$ cat src/rtl/flt2fix_pkg.sv
// Shared types and constants for the half-precision float to signed fixed 8.8 converter.
package flt2fix_pkg;

    typedef enum logic [3:0] {
        IDLE,
        RD_LO,
        RD_HI,
        CLASSIFY,
        SHIFT,
        PACK,
        WR_LO,
        WR_HI,
        DONE
    } state_t;

    localparam int unsigned EXP_BIAS  = 15;
    localparam int unsigned FRAC_BITS = 8;
    localparam int unsigned MAN_BITS  = 10;

    // Exponent at which the 11-bit mantissa already sits in 8.8 alignment.
    localparam logic [4:0]  EXP_PIVOT   = 5'(EXP_BIAS + MAN_BITS - FRAC_BITS);
    localparam logic [4:0]  SAT_EXP     = 5'd22;
    localparam logic [15:0] FIX_MAX_POS = 16'h7FFF;
    localparam logic [15:0] FIX_MAX_NEG = 16'h8000;

endpackage

$ cat src/rtl/flt2fix_shift_unit.sv
// Iterative magnitude shifter with classify, saturation and sign application for flt2fix_ctrl.
module flt2fix_shift_unit
    import flt2fix_pkg::*;
#(
    parameter int unsigned MAX_RSH = 12
) (
    input  logic        clk_i,
    input  logic        rst_ni,
    input  logic        load_i,
    input  logic        step_i,
    input  logic        pack_i,
    input  logic [15:0] flt_i,
    output logic        need_shift_o,
    output logic        shift_last_o,
    output logic [15:0] result_o
);

    localparam logic [4:0] RshCap = 5'(MAX_RSH);

    logic [4:0]  exp_w;
    logic [4:0]  rsh_w;
    logic [4:0]  shcnt_w;
    logic        sat_w;
    logic        left_w;
    logic [15:0] mag15_w;

    logic [16:0] mag_q, mag_d;
    logic [4:0]  shcnt_q, shcnt_d;
    logic        left_q, left_d;
    logic        sat_q, sat_d;
    logic        sign_q, sign_d;
    logic [15:0] result_q, result_d;

    assign exp_w = flt_i[14:10];

    always_comb begin
        sat_w   = exp_w > SAT_EXP;
        left_w  = exp_w >= EXP_PIVOT;
        rsh_w   = EXP_PIVOT - exp_w;
        shcnt_w = '0;
        if (left_w) begin
            // Saturating exponents skip shifting; the result is forced in PACK.
            if (!sat_w) begin
                shcnt_w = exp_w - EXP_PIVOT;
            end
        end else begin
            shcnt_w = (rsh_w > RshCap) ? RshCap : rsh_w;
        end
    end

    assign need_shift_o = (shcnt_w != '0);
    assign shift_last_o = (shcnt_q == 5'd1);
    assign mag15_w      = {1'b0, mag_q[14:0]};

    always_comb begin
        mag_d    = mag_q;
        shcnt_d  = shcnt_q;
        left_d   = left_q;
        sat_d    = sat_q;
        sign_d   = sign_q;
        result_d = result_q;
        if (load_i) begin
            mag_d   = {6'd0, |exp_w, flt_i[9:0]};
            shcnt_d = shcnt_w;
            left_d  = left_w;
            sat_d   = sat_w;
            sign_d  = flt_i[15];
        end else if (step_i) begin
            mag_d   = left_q ? (mag_q << 1) : (mag_q >> 1);
            shcnt_d = shcnt_q - 5'd1;
        end
        if (pack_i) begin
            if (sat_q || (mag_q[16:15] != 2'b00)) begin
                result_d = sign_q ? FIX_MAX_NEG : FIX_MAX_POS;
            end else begin
                result_d = sign_q ? (~mag15_w + 16'd1) : mag15_w;
            end
        end
    end

    always_ff @(posedge clk_i or negedge rst_ni) begin
        if (!rst_ni) begin
            mag_q    <= '0;
            shcnt_q  <= '0;
            left_q   <= 1'b0;
            sat_q    <= 1'b0;
            sign_q   <= 1'b0;
            result_q <= '0;
        end else begin
            mag_q    <= mag_d;
            shcnt_q  <= shcnt_d;
            left_q   <= left_d;
            sat_q    <= sat_d;
            sign_q   <= sign_d;
            result_q <= result_d;
        end
    end

    assign result_o = result_q;

endmodule

$ cat src/rtl/flt2fix_ctrl.sv
// Sequencer: fetches a half float from data memory, runs the shift unit, writes the 8.8 result.
module flt2fix_ctrl
    import flt2fix_pkg::*;
#(
    parameter logic [7:0]  SRC_ADDR = 8'd4,
    parameter logic [7:0]  DST_ADDR = 8'd6,
    parameter int unsigned MAX_RSH  = 12
) (
    input  logic       clk_i,
    input  logic       rst_ni,
    input  logic       start_i,
    output logic       done_o,
    output logic [7:0] dm_addr_o,
    output logic       dm_wr_en_o,
    output logic [7:0] dm_wdata_o,
    input  logic [7:0] dm_rdata_i,
    output logic       busy_o
);

    state_t      state_q, state_d;
    logic        start_q;
    logic [15:0] flt_q, flt_d;
    logic        trigger;
    logic        load, step, pack;
    logic        need_shift, shift_last;
    logic [15:0] result;

    // Conversion launches on the falling edge of start.
    assign trigger = start_q & ~start_i;

    always_comb begin
        state_d    = state_q;
        flt_d      = flt_q;
        dm_addr_o  = 8'd0;
        dm_wr_en_o = 1'b0;
        dm_wdata_o = 8'd0;
        done_o     = 1'b0;
        load       = 1'b0;
        step       = 1'b0;
        pack       = 1'b0;
        unique case (state_q)
            IDLE: begin
                if (trigger) begin
                    state_d = RD_LO;
                end
            end
            RD_LO: begin
                dm_addr_o  = SRC_ADDR;
                flt_d[7:0] = dm_rdata_i;
                state_d    = RD_HI;
            end
            RD_HI: begin
                dm_addr_o   = SRC_ADDR + 8'd1;
                flt_d[15:8] = dm_rdata_i;
                state_d     = CLASSIFY;
            end
            CLASSIFY: begin
                load    = 1'b1;
                state_d = need_shift ? SHIFT : PACK;
            end
            SHIFT: begin
                step = 1'b1;
                if (shift_last) begin
                    state_d = PACK;
                end
            end
            PACK: begin
                pack    = 1'b1;
                state_d = WR_LO;
            end
            WR_LO: begin
                dm_addr_o  = DST_ADDR;
                dm_wdata_o = result[7:0];
                dm_wr_en_o = 1'b1;
                state_d    = WR_HI;
            end
            WR_HI: begin
                dm_addr_o  = DST_ADDR + 8'd1;
                dm_wdata_o = result[15:8];
                dm_wr_en_o = 1'b1;
                state_d    = DONE;
            end
            DONE: begin
                done_o  = 1'b1;
                state_d = IDLE;
            end
            default: state_d = IDLE;
        endcase
    end

    assign busy_o = (state_q != IDLE);

    always_ff @(posedge clk_i or negedge rst_ni) begin
        if (!rst_ni) begin
            state_q <= IDLE;
            start_q <= 1'b0;
            flt_q   <= '0;
        end else begin
            state_q <= state_d;
            start_q <= start_i;
            flt_q   <= flt_d;
        end
    end

    flt2fix_shift_unit #(
        .MAX_RSH(MAX_RSH)
    ) u_shift (
        .clk_i       (clk_i),
        .rst_ni      (rst_ni),
        .load_i      (load),
        .step_i      (step),
        .pack_i      (pack),
        .flt_i       (flt_q),
        .need_shift_o(need_shift),
        .shift_last_o(shift_last),
        .result_o    (result)
    );

endmodule
$ cat config.mk
export PLATFORM = ihp-sg13g2
export DESIGN_NAME = flt2fix_ctrl
export DESIGN_NICKNAME = d
export VERILOG_FILES = /design/src/rtl/flt2fix_pkg.sv /design/src/rtl/flt2fix_shift_unit.sv /design/src/rtl/flt2fix_ctrl.sv
export SDC_FILE = /design/constraint.sdc
export NUM_CORES = 1
export LEC_CHECK = 0
export BUFFER_PORTS_ARGS = -buffer_cell sg13g2_buf_2
export CAP_MARGIN = 20
export CELL_PAD_IN_SITES_DETAIL_PLACEMENT = 0
export CELL_PAD_IN_SITES_GLOBAL_PLACEMENT = 1
export CORE_AREA = 35 35 162 165
export DETAILED_ROUTE_END_ITERATION = 10
export DIE_AREA = 0 0 197 200
export PLACE_DENSITY_LB_ADDON = 0.15
export SYNTH_ARGS = -nofsm -noshare
export SYNTH_HDL_FRONTEND = slang
export SYNTH_SLANG_ARGS = --single-unit
$ cat constraint.sdc
create_clock -name clk_i -period 1.24 [get_ports clk_i]
set_clock_uncertainty 0.15 [all_clocks]
set_input_delay 0 -clock clk_i [delete_from_list [all_inputs] [get_ports clk_i]]
set_output_delay 0 -clock clk_i [all_outputs]
set_load 0.01 [all_outputs]
* After elaboration in Yosys (flattened, before gate mapping) *
Index checks and enable logic that the tools add are counted.

word-level totals
  register bits = 62
  latch bits = 0
  memory bits (writable) = 0
  memory bits (read-only) = 0
  output and inout bits = 19
  word-level logic and storage cells = 62
  memories = 0

cells by class
  add/subtract/negate cells = 4
  $mul = 0
  div/mod/pow operators = 0
  $lt $le $gt $ge = 3
  eq/ne operators = 11
  shift operators = 0
  multiplexer cells = 22
  bitwise logic cells = 3
  reductions and logical operators = 9

operators by type and width
  kind                                                                  number
  17-bit 2-to-1 mux                                                     3
  16-bit 2-to-1 mux                                                     3
  4-bit one-hot mux with 8 select lines                                 1
  5-bit 2-to-1 mux                                                      5
  16-bit by 1-bit adder with 16-bit output, second input constant       1
  4-bit by 3-bit == test with 1-bit output, second input constant       4
  15-bit NOT with 16-bit output                                         1
  8-bit one-hot mux with 2 select lines                                 1
  3-bit one-hot mux with 4 select lines                                 1
  4-bit by 2-bit == test with 1-bit output, second input constant       2
  4-bit 2-to-1 mux                                                      2
  1-bit 2-to-1 mux                                                      6
  5-bit by 1-bit == test with 1-bit output, second input constant       1
  5-bit >= comparator, second input constant                            1
  5-bit by 4-bit > comparator with 1-bit output, second input constant  1
  5-bit > comparator, second input constant                             1
  5-bit nonzero test                                                    1
  5-bit OR reduction                                                    1
  5-bit by 1-bit subtractor with 5-bit output, second input constant    1
  5-bit subtractor, first input constant                                1
  5-bit subtractor, second input constant                               1
  4-bit by 1-bit == test with 1-bit output, second input constant       1
  4-bit == test, second input constant                                  1
  4-bit logical NOT                                                     1
  other kinds (8)                                                       10

* Logic depth before layout (Yosys ltp) *
Gate-level depths: netlist (run 1).

  word-level depth = 7
  mapped depth = 7
  depth with buffers taken out = 5

* Hierarchy *
Synthesis (run 1) repeated with hierarchy kept, for this count alone.

second synthesis, totals
  cells, all modules = 417
  area total of the unflattened synthesis = 6526.1 um^2

by module, submodules not included
  module              instances  cells each  area an instance (um^2)  sequential area each (um^2)
  flt2fix_shift_unit  1          309         4570.2                   2008.5
  flt2fix_ctrl        1          108         1955.9                   1028.8

* Worst setup path after synthesis (run 1) *
No wires, ideal clock.

  path type = flip-flop to flip-flop
  from = register u_shift.mag_q[1]
  to = register u_shift.result_q[14] (netlist: u_shift.result_o[14])
  setup time = 127 ps
  arrival time = 988 ps
  path slack = -26 ps
  stages on the path, launching flop included = 6
  cells stage by stage = dfrbpq_1 > nor4_2 > nand3_1 > or4_1 > nor2b_1 > o21ai_1

on the way
  word-level cells in the longest chain between the ends = 4

ends and longest elaborated chain
  item                                      line                      source
  start: declaration                        flt2fix_shift_unit.sv:27  logic [16:0] mag_q, mag_d;
  start signal: assignment                  flt2fix_shift_unit.sv:90  mag_q <= mag_d;
  15-bit NOT with 16-bit output             flt2fix_shift_unit.sv:76  result_d = sign_q ? (~mag15_w + 16'd1) : mag15_w;
  16-bit by 1-bit adder with 16-bit output  flt2fix_shift_unit.sv:76
  16-bit 2-to-1 mux                         flt2fix_shift_unit.sv:76
  16-bit 2-to-1 mux                         flt2fix_shift_unit.sv:73  if (sat_q || (mag_q[16:15] != 2'b00)) begin
  end signal: assignment                    flt2fix_shift_unit.sv:95  result_q <= result_d;
  end: declaration                          flt2fix_shift_unit.sv:32  logic [15:0] result_q, result_d;

Every way passes these cells.
A chain may end at the register's enable or synchronous reset.

* Worst setup path after layout (run 1) *
  from = register u_shift.mag_q[0]
  to = register u_shift.result_q[14] (netlist: u_shift.result_o[14])

Same word-level chain as after synthesis.

==> key figures, run 1 <==
STA
  – Slew HR: 89.44%
  – Period minus WS final: 1.247 ns
  – Fmax: 801.8 MHz
  – Max Slew Vio Count: 0
  – Max-fanout violation count: 1
  – Final setup viols: 1
  – RSZ-0062 raised after global routing: true
  – Fin crit share: 100.6%
  – Endpoints failing hold: 0
  – Hold Slack: 0.07627 ns
  – Tightest Pin Transition: 0.2647 ns
  – Setup ws final: -0.007195 ns

Logic synthesis
  – Synth Warn #: 1
  – Sequential-to-total area share from yosys stat: 48.15%
  – Mapped Cells: 397
  – Post-synth top area share: 48.15%
  – Most frequent cell after synthesis: dfrbpq_1
  – Synth area leader: dfrbpq_1
  – Library cells used by synthesis: 30
  – Top cells by area, synth: dfrbpq_1, mux2_1, nand2_1, o21ai_1, a21oi_1
  – Syn Area/Cell: 15.89 um2
  – Yosys reg bits: 62
  – Post-Syn Area: 6309 um2
  – Ys flop type: dfrbpq_1
  – Most frequent cells after synthesis: dfrbpq_1, nand2_1, o21ai_1

Global routing
  – Largest net degree at the start of global routing: 17
  – GR Util All Layers: 4.481%
  – Initial antenna violation count: 0
  – Vias in the first global route: 3230
  – Gr ovfl total: 0
  – Global-route wire length before repair: 20200 um

Placement
  – Placer congestion estimate: 0.4825
  – Buffers on Ports: 24
  – HPWL Detailed: 9902 um
  – Pre-CTS setup slack: -0.02660 ns

Route
  – Metal4 wire length: 169 um
  – Metal2 WL: 6538 um
  – Vias per cell: 5.783
  – WL final: 12810 um
  – Wirelength per Cell: 23.99 um
  – Vias: 3088
  – DRC Markers: 0
  – Iteration-0 DRC count of the detailed router: 103
  – Metal3 WL: 6099 um
  – Remaining antenna violation count: 0
  – Pre-antenna DRT Iters: 4

Die
  – Die X: 197 um
  – Core Rows: 33
  – Starting Density: 39.91%
  – Boundary Pins: 30
  – Die Y-Extent: 200 um
  – # Taps: 0
  – Core region area: 15810 um2
  – Die area: 39400 um2

Finish
  – Nets: 532
  – Fraction of layout cells with a size suffix above 1: 20.22%
  – Area Overhead vs Synth: 27.21%
  – Antenna diode count: 0
  – Number of fill cells in the layout: 912

Pwr
  – PwrDens: 1251 nW/um2
  – Leak: 539.5 nW
  – Peak supply drop: 28.23 mV

CTS
  – TritonCTS clock tree: built
  – H-tree Lvls: 4
  – Worst-path clk slew: 0.03 ns
  – Clock root cell: buf_4
  – Longest Clk Path Bufs: 2
  – Total CTS buffers: 17
  – Skew-Pair Late Insertion Delay: 0.33 ns
  – CTS Sinks: 62

Status
  – Failing checks: max-fanout violations, negative setup slack
  – Status: finished, violations left

Min path
  – HP Class: in2reg

Flow run
  – Max_cap viols: 0

Setup path
  – Critical Path Sink Type: flop
  – CP Launch Type: flop
  – Worst EP arrival: 1.30 ns
  – CP Class: reg2reg
  – Critical-path maximum fanout: 4
  – Crit path required time: 1.29 ns
[flip-flops by register name (all words and copies together), names as in the netlist]
name and count:
flt_q 16, u_shift.sign_q 1, u_shift.sat_q 1, u_shift.shcnt_q 5, start_q 1, state_q 4, u_shift.mag_q 17, u_shift.left_q 1
u_shift.result_o 16
[per-stage QoR]
stage	util [%]	power (mW)	instance area [um2]	setup TNS [ns]	cells
after floorplan	-	6.711	6340	0	401
after global placement	44.65	7.979	7058	-0.01689	478
after detailed placement	44.65	8.015	7058	-0.04585	478
after CTS	49.89	9.926	7885	-0.03960	531
after global routing	50.77	10.70	8025	-1.421	534
final	50.77	10.04	8025	-0.007195	534
[path summary, 6_finish.rpt]
check,start,endpoint,slack (ns),depth (start not counted)
min in group asynchronous,rst_ni,flt_q[3],0.13,3
max,u_shift.mag_q[0],u_shift.result_o[14],-0.007,6
max in group asynchronous,rst_ni,u_shift.result_o[1],0.44,4
min,dm_rdata_i[0],flt_q[8],0.08,3
min reg2reg,u_shift.result_o[15],u_shift.result_o[15],0.13,2
max reg2reg,u_shift.mag_q[0],u_shift.result_o[14],-0.007,6
[layer usage]
layer	global-route usage (%)	share of wire (%)	vias to the layer above
Metal5	0	0.016	-
Metal4	0	1.3	2
Metal3	7.844	48	33
Metal2	10.33	51	1381
Metal1	-	-	1672
[critical path, stage by stage, from the launching register on]
cell and delay, ns:
dfrbpq_2 0.19, nor4_2 0.20, nand3_1 0.12, buf_4 0.11, or4_1 0.18, nor2b_1 0.09, o21ai_1 0.08
[area by class of cell]
cell class | instances | area [um2] | area share, %
timing repair buffer | 129 | 1321 | 16.46
inverter | 21 | 119.8 | 1.492
sequential | 62 | 3048 | 37.98
clock inverter | 2 | 10.89 | 0.1357
multi-input combinational | 285 | 3003 | 37.42
tie | 5 | 36.29 | 0.4522
clock buffer | 30 | 486.3 | 6.059
[where the power goes]
| part | internal, mW | switching [mW] |
|---|---|---|
| logic | 1.97 | 1.97 |
| registers | 3.96 | 0.431 |
| clock network | 1.09 | 0.610 |
| total | 7.03 | 3.01 |
[cells in the final DEF, fill, tap and decap left out, types with 6 or more instances in the layout]
| cell type | count |
|---|---|
| a21o_1 | 8 |
| buf_2 | 43 |
| nor2_2 | 11 |
| buf_1 | 72 |
| nand3_1 | 12 |
| o21ai_1 | 38 |
| inv_1 | 22 |
| a22oi_1 | 18 |
| and2_1 | 12 |
| nand2_1 | 54 |
| dfrbpq_1 | 56 |
| dfrbpq_2 | 6 |
| nor2b_1 | 8 |
| dlygate4sd3_1 | 11 |
| a221oi_1 | 8 |
| buf_4 | 7 |
| nor2_1 | 19 |
| buf_8 | 26 |
| a21oi_1 | 23 |
| mux2_1 | 30 |
| nand2b_1 | 6 |
[cells by family (layout without fill, tap and decap cells)]
| family | Yosys count | in the layout | synth area share, % |
|---|---|---|---|
| and+or+nand+nor | 151 | 151 | 20.28 |
| AOI/OAI and AO/OA | 97 | 97 | 15.61 |
| DFF | 62 | 62 | 48.15 |
| buffers and inverters | 49 | 182 | 5.609 |
| muxes | 30 | 30 | 8.629 |
| xor gates and xnor gates | 7 | 7 | 1.611 |
| other | 1 | 5 | 0.1151 |
[what timing repair did]
item                                    4_1_cts  5_1_grt
hold buffers                                 11        0
endpoints found under the setup margin       17       42
setup buffers                                10        3
resized for setup                            20       28
pin swaps                                     8       14
endpoints found under the hold margin        41        0
Power figures use the tool's default switching activity.
==> inputs of run 2 (changes only) <==
--- a/config.mk
+++ b/config.mk
@@ -10,9 +10,12 @@
 export CELL_PAD_IN_SITES_DETAIL_PLACEMENT = 0
 export CELL_PAD_IN_SITES_GLOBAL_PLACEMENT = 1
 export CORE_AREA = 35 35 162 165
+export CTS_CLUSTER_DIAMETER = 200
 export DETAILED_ROUTE_END_ITERATION = 10
 export DIE_AREA = 0 0 197 200
 export PLACE_DENSITY_LB_ADDON = 0.15
+export RECOVER_POWER = 50
+export SLEW_MARGIN = 20
 export SYNTH_ARGS = -nofsm -noshare
 export SYNTH_HDL_FRONTEND = slang
 export SYNTH_SLANG_ARGS = --single-unit
==> key figures, run 2 (synthesis results as in run 1) <==
Status
  – Status: finished, violations left (unchanged)
  – Failing checks: max-fanout violations, negative setup slack (unchanged)

Route
  – DRC Markers: 0 (unchanged)
  – Remaining antenna violation count: 0 (unchanged)
  – Vias: 3086 (was 3088)
  – Wirelength per Cell: 23.98 um (was 23.99 um)
  – Vias per cell: 5.779 (was 5.783)
  – Pre-antenna DRT Iters: 4 (unchanged)
  – Iteration-0 DRC count of the detailed router: 103 (unchanged)
  – WL final: 12810 um (about the same)

STA
  – Max Slew Vio Count: 0 (unchanged)
  – RSZ-0062 raised after global routing: true (unchanged)
  – Fmax: 801.8 MHz (unchanged)
  – Setup ws final: -0.007195 ns (unchanged)
  – Max-fanout violation count: 1 (unchanged)
  – Slew HR: 89.45% (was 89.44%)
  – Final setup viols: 1 (unchanged)
  – Fin crit share: 100.6% (unchanged)
  – Period minus WS final: 1.247 ns (unchanged)
  – Tightest Pin Transition: 0.2646 ns (was 0.2647 ns)
  – Endpoints failing hold: 0 (unchanged)

Min path
  – Hold EP: flt_q[8] (unchanged)
  – HP Class: in2reg (unchanged)
  – Worst hold path depth: 3 (unchanged)
  – Hold_sp: dm_rdata_i[0] (unchanged)

Die
  – Boundary Pins: 30 (unchanged)
  – Core region area: 15810 um2 (unchanged)
  – Die Y-Extent: 200 um (unchanged)
  – Starting Density: 39.91% (unchanged)
  – # Taps: 0 (unchanged)
  – Die X: 197 um (unchanged)
  – Core Rows: 33 (unchanged)
  – Die area: 39400 um2 (unchanged)

Placement
  – Buffers on Ports: 24 (unchanged)
  – HPWL Detailed: 9902 um (unchanged)
  – Placed insts: 478 (unchanged)
  – Pre-CTS setup slack: -0.02660 ns (unchanged)
  – Placer congestion estimate: 0.4825 (unchanged)

Finish
  – Fraction of layout cells with a size suffix above 1: 19.48% (was 20.22%)
  – Nets: 532 (unchanged)
  – Antenna diode count: 0 (unchanged)
  – Number of fill cells in the layout: 912 (unchanged)
  – Most frequent cells in the layout: buf_1, dfrbpq_1, nand2_1 (unchanged)
  – Storage cell area: 3046 um2 (was 3048 um2)
  – Area Overhead vs Synth: 26.86% (was 27.21%)
  – Largest register FFs: 17 (unchanged)
  – Layout Cells excl Fill: 534 (unchanged)
  – Area of the multi-input gates: 3003 um2 (unchanged)
  – Largest register by flop count: u_shift.mag_q (unchanged)
  – Commonest non-fill, non-tap cell in the layout: buf_1 (unchanged)

Setup path
  – Worst R2R Path Depth: 6 (unchanged)
  – CP Launch Type: flop (unchanged)
  – Critical-path maximum fanout: 4 (unchanged)
  – Worst EP arrival: 1.30 ns (about the same)
  – Crit path cell chain: nor4_2 -> nand3_1 -> buf_4 -> or4_1 -> nor2b_1 -> o21ai_1 (unchanged)
  – Crit path required time: 1.29 ns (about the same)
  – FF-to-FF setup slack: -0.007 ns (about the same)
  – Critical Path Sink Type: flop (unchanged)
  – Slowest CP cell: nor4_2 (unchanged)
  – Reg-to-Reg Start: u_shift.mag_q[0] (unchanged)
  – Reg-to-Reg End: u_shift.result_o[14] (unchanged)
  – CP Class: reg2reg (unchanged)
  – Critical path's largest stage delay: 0.20 ns (about the same)

CTS
  – Total CTS buffers: 17 (unchanged)
  – TritonCTS clock tree: built (unchanged)
  – Worst-path clk slew: 0.03 ns (about the same)
  – Skew-Pair Late Insertion Delay: 0.33 ns (about the same)
  – CTS Sinks: 62 (unchanged)
  – Longest Clk Path Bufs: 2 (unchanged)
  – Clock root cell: buf_4 (unchanged)
  – H-tree Lvls: 4 (unchanged)

Global routing
  – Initial antenna violation count: 0 (unchanged)
  – Largest net degree at the start of global routing: 17 (unchanged)
  – Global-route wire length before repair: 20200 um (unchanged)
  – Vias in the first global route: 3230 (unchanged)
  – GR Util All Layers: 4.481% (unchanged)
  – Gr ovfl total: 0 (unchanged)

Pwr
  – PwrDens: 1254 nW/um2 (was 1251 nW/um2)
  – Total chip power: 10.03 mW (was 10.04 mW)
  – Leak: 540.7 nW (was 539.5 nW)
  – Peak supply drop: 30.20 mV (was 28.23 mV)

Flow run
  – Max_cap viols: 0 (unchanged)
==> run 2: how the worst max path moves through the flow <==
stage,startpoint,endpoint,slack (ns)
after floorplan,u_shift.mag_q[6],u_shift.result_o[8],0.02
after global placement,u_shift.mag_q[6],u_shift.result_o[14],-0.02
after detailed placement,u_shift.mag_q[6],u_shift.result_o[14],-0.03
after CTS,state_q[2],dm_addr_o[0],-0.02
after global routing,u_shift.mag_q[0],u_shift.result_o[14],-0.11
final,u_shift.mag_q[0],u_shift.result_o[14],-0.007
==> run 2: worst max-delay path: cells and delay by family, from the launching register on <==
kind	cells	cell delay, ns
buf+inv	1	0.11
compound gates	1	0.08
flops	1	0.19
simple gates	4	0.59
==> run 2: area by class of cell <==
type,instances,share of cell area (%)
clock inverters,2,0.1360
clock buffers,30,6.076
flip-flops and latches,62,38.06
tie cells,5,0.4534
inverters,21,1.496
multi-input cells,285,37.52
repair buffers,129,16.25
==> run 2: metal layers <==
layer | global-route usage (%) | vias up | routed length [um]
Metal1 | - | 1672 | -
Metal2 | 10.33 | 1379 | 6540
Metal3 | 7.844 | 33 | 6094
Metal4 | 0 | 2 | 169
Metal5 | 0 | - | 2
==> run 2: what timing repair did <==
item / CTS / global route
endpoints found under the hold margin: 41 / 0
setup buffers: 10 / 3
hold buffers: 11 / 0
pin swaps: 8 / 14
resized for setup: 20 / 28
setup endpoints to repair: 17 / 42
==> run 2: power breakdown <==
group / internal [mW] / switching (mW)
Combinational: 1.97 / 1.97
Clock: 1.09 / 0.610
Sequential: 3.96 / 0.431
==> run 2: through the flow <==
step / setup TNS, ns / util (%) / instance area (um2) / hold slack [ns]
finish: -0.007195 / 50.63 / 8003 / 0.07627
global route: -1.604 / 50.63 / 8003 / 0.04456
CTS: -0.03960 / 49.89 / 7885 / 0.05809
detailed placement: -0.04585 / 44.65 / 7058 / -0.05089
global placement: -0.01689 / 44.65 / 7058 / -0.05379
floorplan: 0 / - / 6340 / -0.1178
==> inputs of run 3 (changes only) <==
--- a/config.mk
+++ b/config.mk
@@ -9,12 +9,13 @@
 export CAP_MARGIN = 20
 export CELL_PAD_IN_SITES_DETAIL_PLACEMENT = 0
 export CELL_PAD_IN_SITES_GLOBAL_PLACEMENT = 1
-export CORE_AREA = 35 35 162 165
+export CORE_AREA = 35 35 214 128
 export CTS_CLUSTER_DIAMETER = 200
 export DETAILED_ROUTE_END_ITERATION = 10
-export DIE_AREA = 0 0 197 200
+export DIE_AREA = 0 0 249 163
 export PLACE_DENSITY_LB_ADDON = 0.15
 export RECOVER_POWER = 50
+export REMOVE_ABC_BUFFERS = 1
 export SLEW_MARGIN = 20
 export SYNTH_ARGS = -nofsm -noshare
 export SYNTH_HDL_FRONTEND = slang
==> key figures, run 3 (synthesis results as in run 1) <==
Status
  – Status: finished, violations left (unchanged)
  – Failing checks: max-fanout violations, negative setup slack (unchanged)

Placement
  – Placer congestion estimate: 0.4880 (was 0.4825)
  – Pre-CTS setup slack: -0.01071 ns (was -0.02660 ns)
  – Buffers on Ports: 24 (unchanged)
  – HPWL Detailed: 9917 um (was 9902 um)
  – Area after DPL: 7002 um2 (was 7058 um2)

Pwr
  – Power share of the combinational group: 35.9% (was 39.3%)
  – Seq pwr share: 40.0% (was 43.8%)
  – Switching Share: 28.76% (was 30.02%)
  – Peak supply drop: 50.59 mV (was 30.20 mV)
  – Switch Pwr: 3.180 mW (was 3.012 mW)
  – Clock Power Share: 24.1% (was 17.0%)
  – Internal Power: 7.875 mW (was 7.021 mW)
  – PwrDens: 1339 nW/um2 (was 1254 nW/um2)
  – Leak: 511.6 nW (was 540.7 nW)

Setup path
  – FF-to-FF setup slack: -0.006 ns (was -0.007 ns)
  – CP Class: reg2reg (unchanged)
  – Critical Path Sink Type: flop (unchanged)
  – Worst EP arrival: 1.26 ns (was 1.30 ns)
  – Critical-path maximum fanout: 4 (unchanged)
  – CP Launch Type: flop (unchanged)
  – Reg-to-Reg End: u_shift.result_o[14] (unchanged)
  – Crit path required time: 1.25 ns (was 1.29 ns)
  – Worst R2R Path Depth: 5 (was 6)
  – Reg-to-Reg Start: u_shift.mag_q[16] (was u_shift.mag_q[0])

STA
  – Fmax: 802.7 MHz (was 801.8 MHz)
  – Hold Slack: 0.03328 ns (was 0.07627 ns)
  – RSZ-0062 raised after global routing: true (unchanged)
  – Fin crit share: 100.5% (was 100.6%)
  – Slew HR: 90.27% (was 89.45%)
  – Max-fanout violation count: 1 (unchanged)
  – Setup ws final: -0.005836 ns (was -0.007195 ns)
  – Final setup viols: 2 (was 1)
  – Setup tns final: -0.009632 ns (was -0.007195 ns)
  – Tightest Pin Transition: 0.2439 ns (was 0.2646 ns)
  – Period minus WS final: 1.246 ns (was 1.247 ns)
  – Max Slew Vio Count: 0 (unchanged)
  – Endpoints failing hold: 0 (unchanged)

Global routing
  – Largest net degree at the start of global routing: 17 (unchanged)
  – Gr ovfl total: 0 (unchanged)
  – GR Util All Layers: 4.262% (was 4.481%)
  – Global-route wire length before repair: 20100 um (was 20200 um)
  – Vias in the first global route: 3227 (was 3230)
  – Initial antenna violation count: 0 (unchanged)

Die
  – Core Rows: 23 (was 33)
  – Starting Density: 40.64% (was 39.91%)
  – Die X: 249 um (was 197 um)
  – Die Y-Extent: 163 um (was 200 um)
  – # Taps: 0 (unchanged)
  – Core region area: 15520 um2 (was 15810 um2)
  – Die area: 40590 um2 (was 39400 um2)
  – Boundary Pins: 30 (unchanged)

Route
  – Wirelength per Cell: 25.08 um (was 23.98 um)
  – Remaining antenna violation count: 0 (unchanged)
  – Metal4 wire length: 171 um (was 169 um)
  – Metal2 WL: 6637 um (was 6540 um)
  – DRC Markers: 0 (unchanged)
  – Metal3 WL: 6258 um (was 6094 um)
  – Vias per cell: 5.929 (was 5.779)
  – WL final: 13070 um (was 12810 um)
  – Iteration-0 DRC count of the detailed router: 143 (was 103)
  – Vias: 3089 (was 3086)
  – Pre-antenna DRT Iters: 4 (unchanged)

Finish
  – Fraction of layout cells with a size suffix above 1: 19.77% (was 19.48%)
  – Area Overhead vs Synth: 30.83% (was 26.86%)
  – Nets: 532 (unchanged)
  – Commonest non-fill, non-tap cell in the layout: buf_1 (unchanged)
  – Largest register FFs: 17 (unchanged)
  – Antenna diode count: 0 (unchanged)
  – Most frequent cells in the layout: buf_1, dfrbpq_1, nand2_1 (unchanged)
  – Largest register by flop count: u_shift.mag_q (unchanged)
  – Finished Cell Area: 8254 um2 (was 8003 um2)

CTS
  – H-tree Lvls: 4 (unchanged)
  – CTS Sinks: 62 (unchanged)
  – Clock root cell: buf_8 (was buf_4)
  – Longest Clk Path Bufs: 2 (unchanged)
  – Skew-Pair Late Insertion Delay: 0.29 ns (was 0.33 ns)
  – TritonCTS clock tree: built (unchanged)
  – Total CTS buffers: 17 (unchanged)
  – Worst-path clk slew: 0.03 ns (about the same)

Min path
  – HP Class: in2reg (unchanged)
  – Hold EP: start_q (was flt_q[8])
  – Hold_sp: start_i (was dm_rdata_i[0])
  – Worst hold path depth: 2 (was 3)

Flow run
  – Max_cap viols: 0 (unchanged)
## run 3: worst max-delay path: stages (launching register included)
cell and delay, ns:
dfrbpq_1 0.20, or3_2 0.19, or4_1 0.18, or4_1 0.22, nor2b_1 0.09, o21ai_1 0.09
## run 3: cell type report
type,instances,area (um2)
fill,884,7270
sequential,62,3046
multi-input combinational,285,3001
timing repair buffer,129,1290
clock buffer,17,749.3
inverter,21,119.8
tie,5,36.29
clock inverter,2,10.89
## run 3: per-stage QoR
stage          instances  power (mW)  util, %
4_1_cts              513       10.83    51.84
2_1_floorplan        373       6.541        -
6_report             521       11.06    53.17
3_3_place_gp         476       7.874    45.10
5_1_grt              521       11.67    53.17
3_5_place_dp         476       7.929    45.10
## run 3: worst max path at each step
stage / slack, ns / startpoint / endpoint
detailed placement: -0.01 / u_shift.mag_q[5] / u_shift.result_o[14]
global placement: -0.009 / u_shift.mag_q[1] / u_shift.result_o[11]
global route: -0.07 / u_shift.mag_q[1] / u_shift.result_o[11]
CTS: 0.002 / u_shift.mag_q[15] / u_shift.result_o[7]
floorplan: -0.76 / state_q[0] / u_shift.shcnt_q[0]
finish: -0.006 / u_shift.mag_q[16] / u_shift.result_o[14]
## run 3: repair_timing
action	in CTS	in global routing
hold endpoints to repair	26	0
hold buffers	10	0
setup buffers	8	8
endpoints found under the setup margin	17	51
pin swaps	7	17
resized for setup	15	39
## run 3: layer usage
metal / up-vias / part of all wire, % / global-route usage (%)
Metal3: 34 / 48 / 7.611
Metal2: 1400 / 51 / 9.629
Metal4: 2 / 1.3 / 0
Metal5: - / 0.015 / 0
Metal1: 1653 / - / -
## run 3: power by group through the flow
stage | Sequential (mW) | Clock, mW | Combinational (mW)
final | 4.42 | 2.67 | 3.96
after global routing | 4.50 | 2.79 | 4.38
after CTS | 4.41 | 2.71 | 3.71
after detailed placement | 4.43 | 0 | 3.50
after global placement | 4.41 | 0 | 3.46
after floorplan | 4.45 | 0 | 2.09
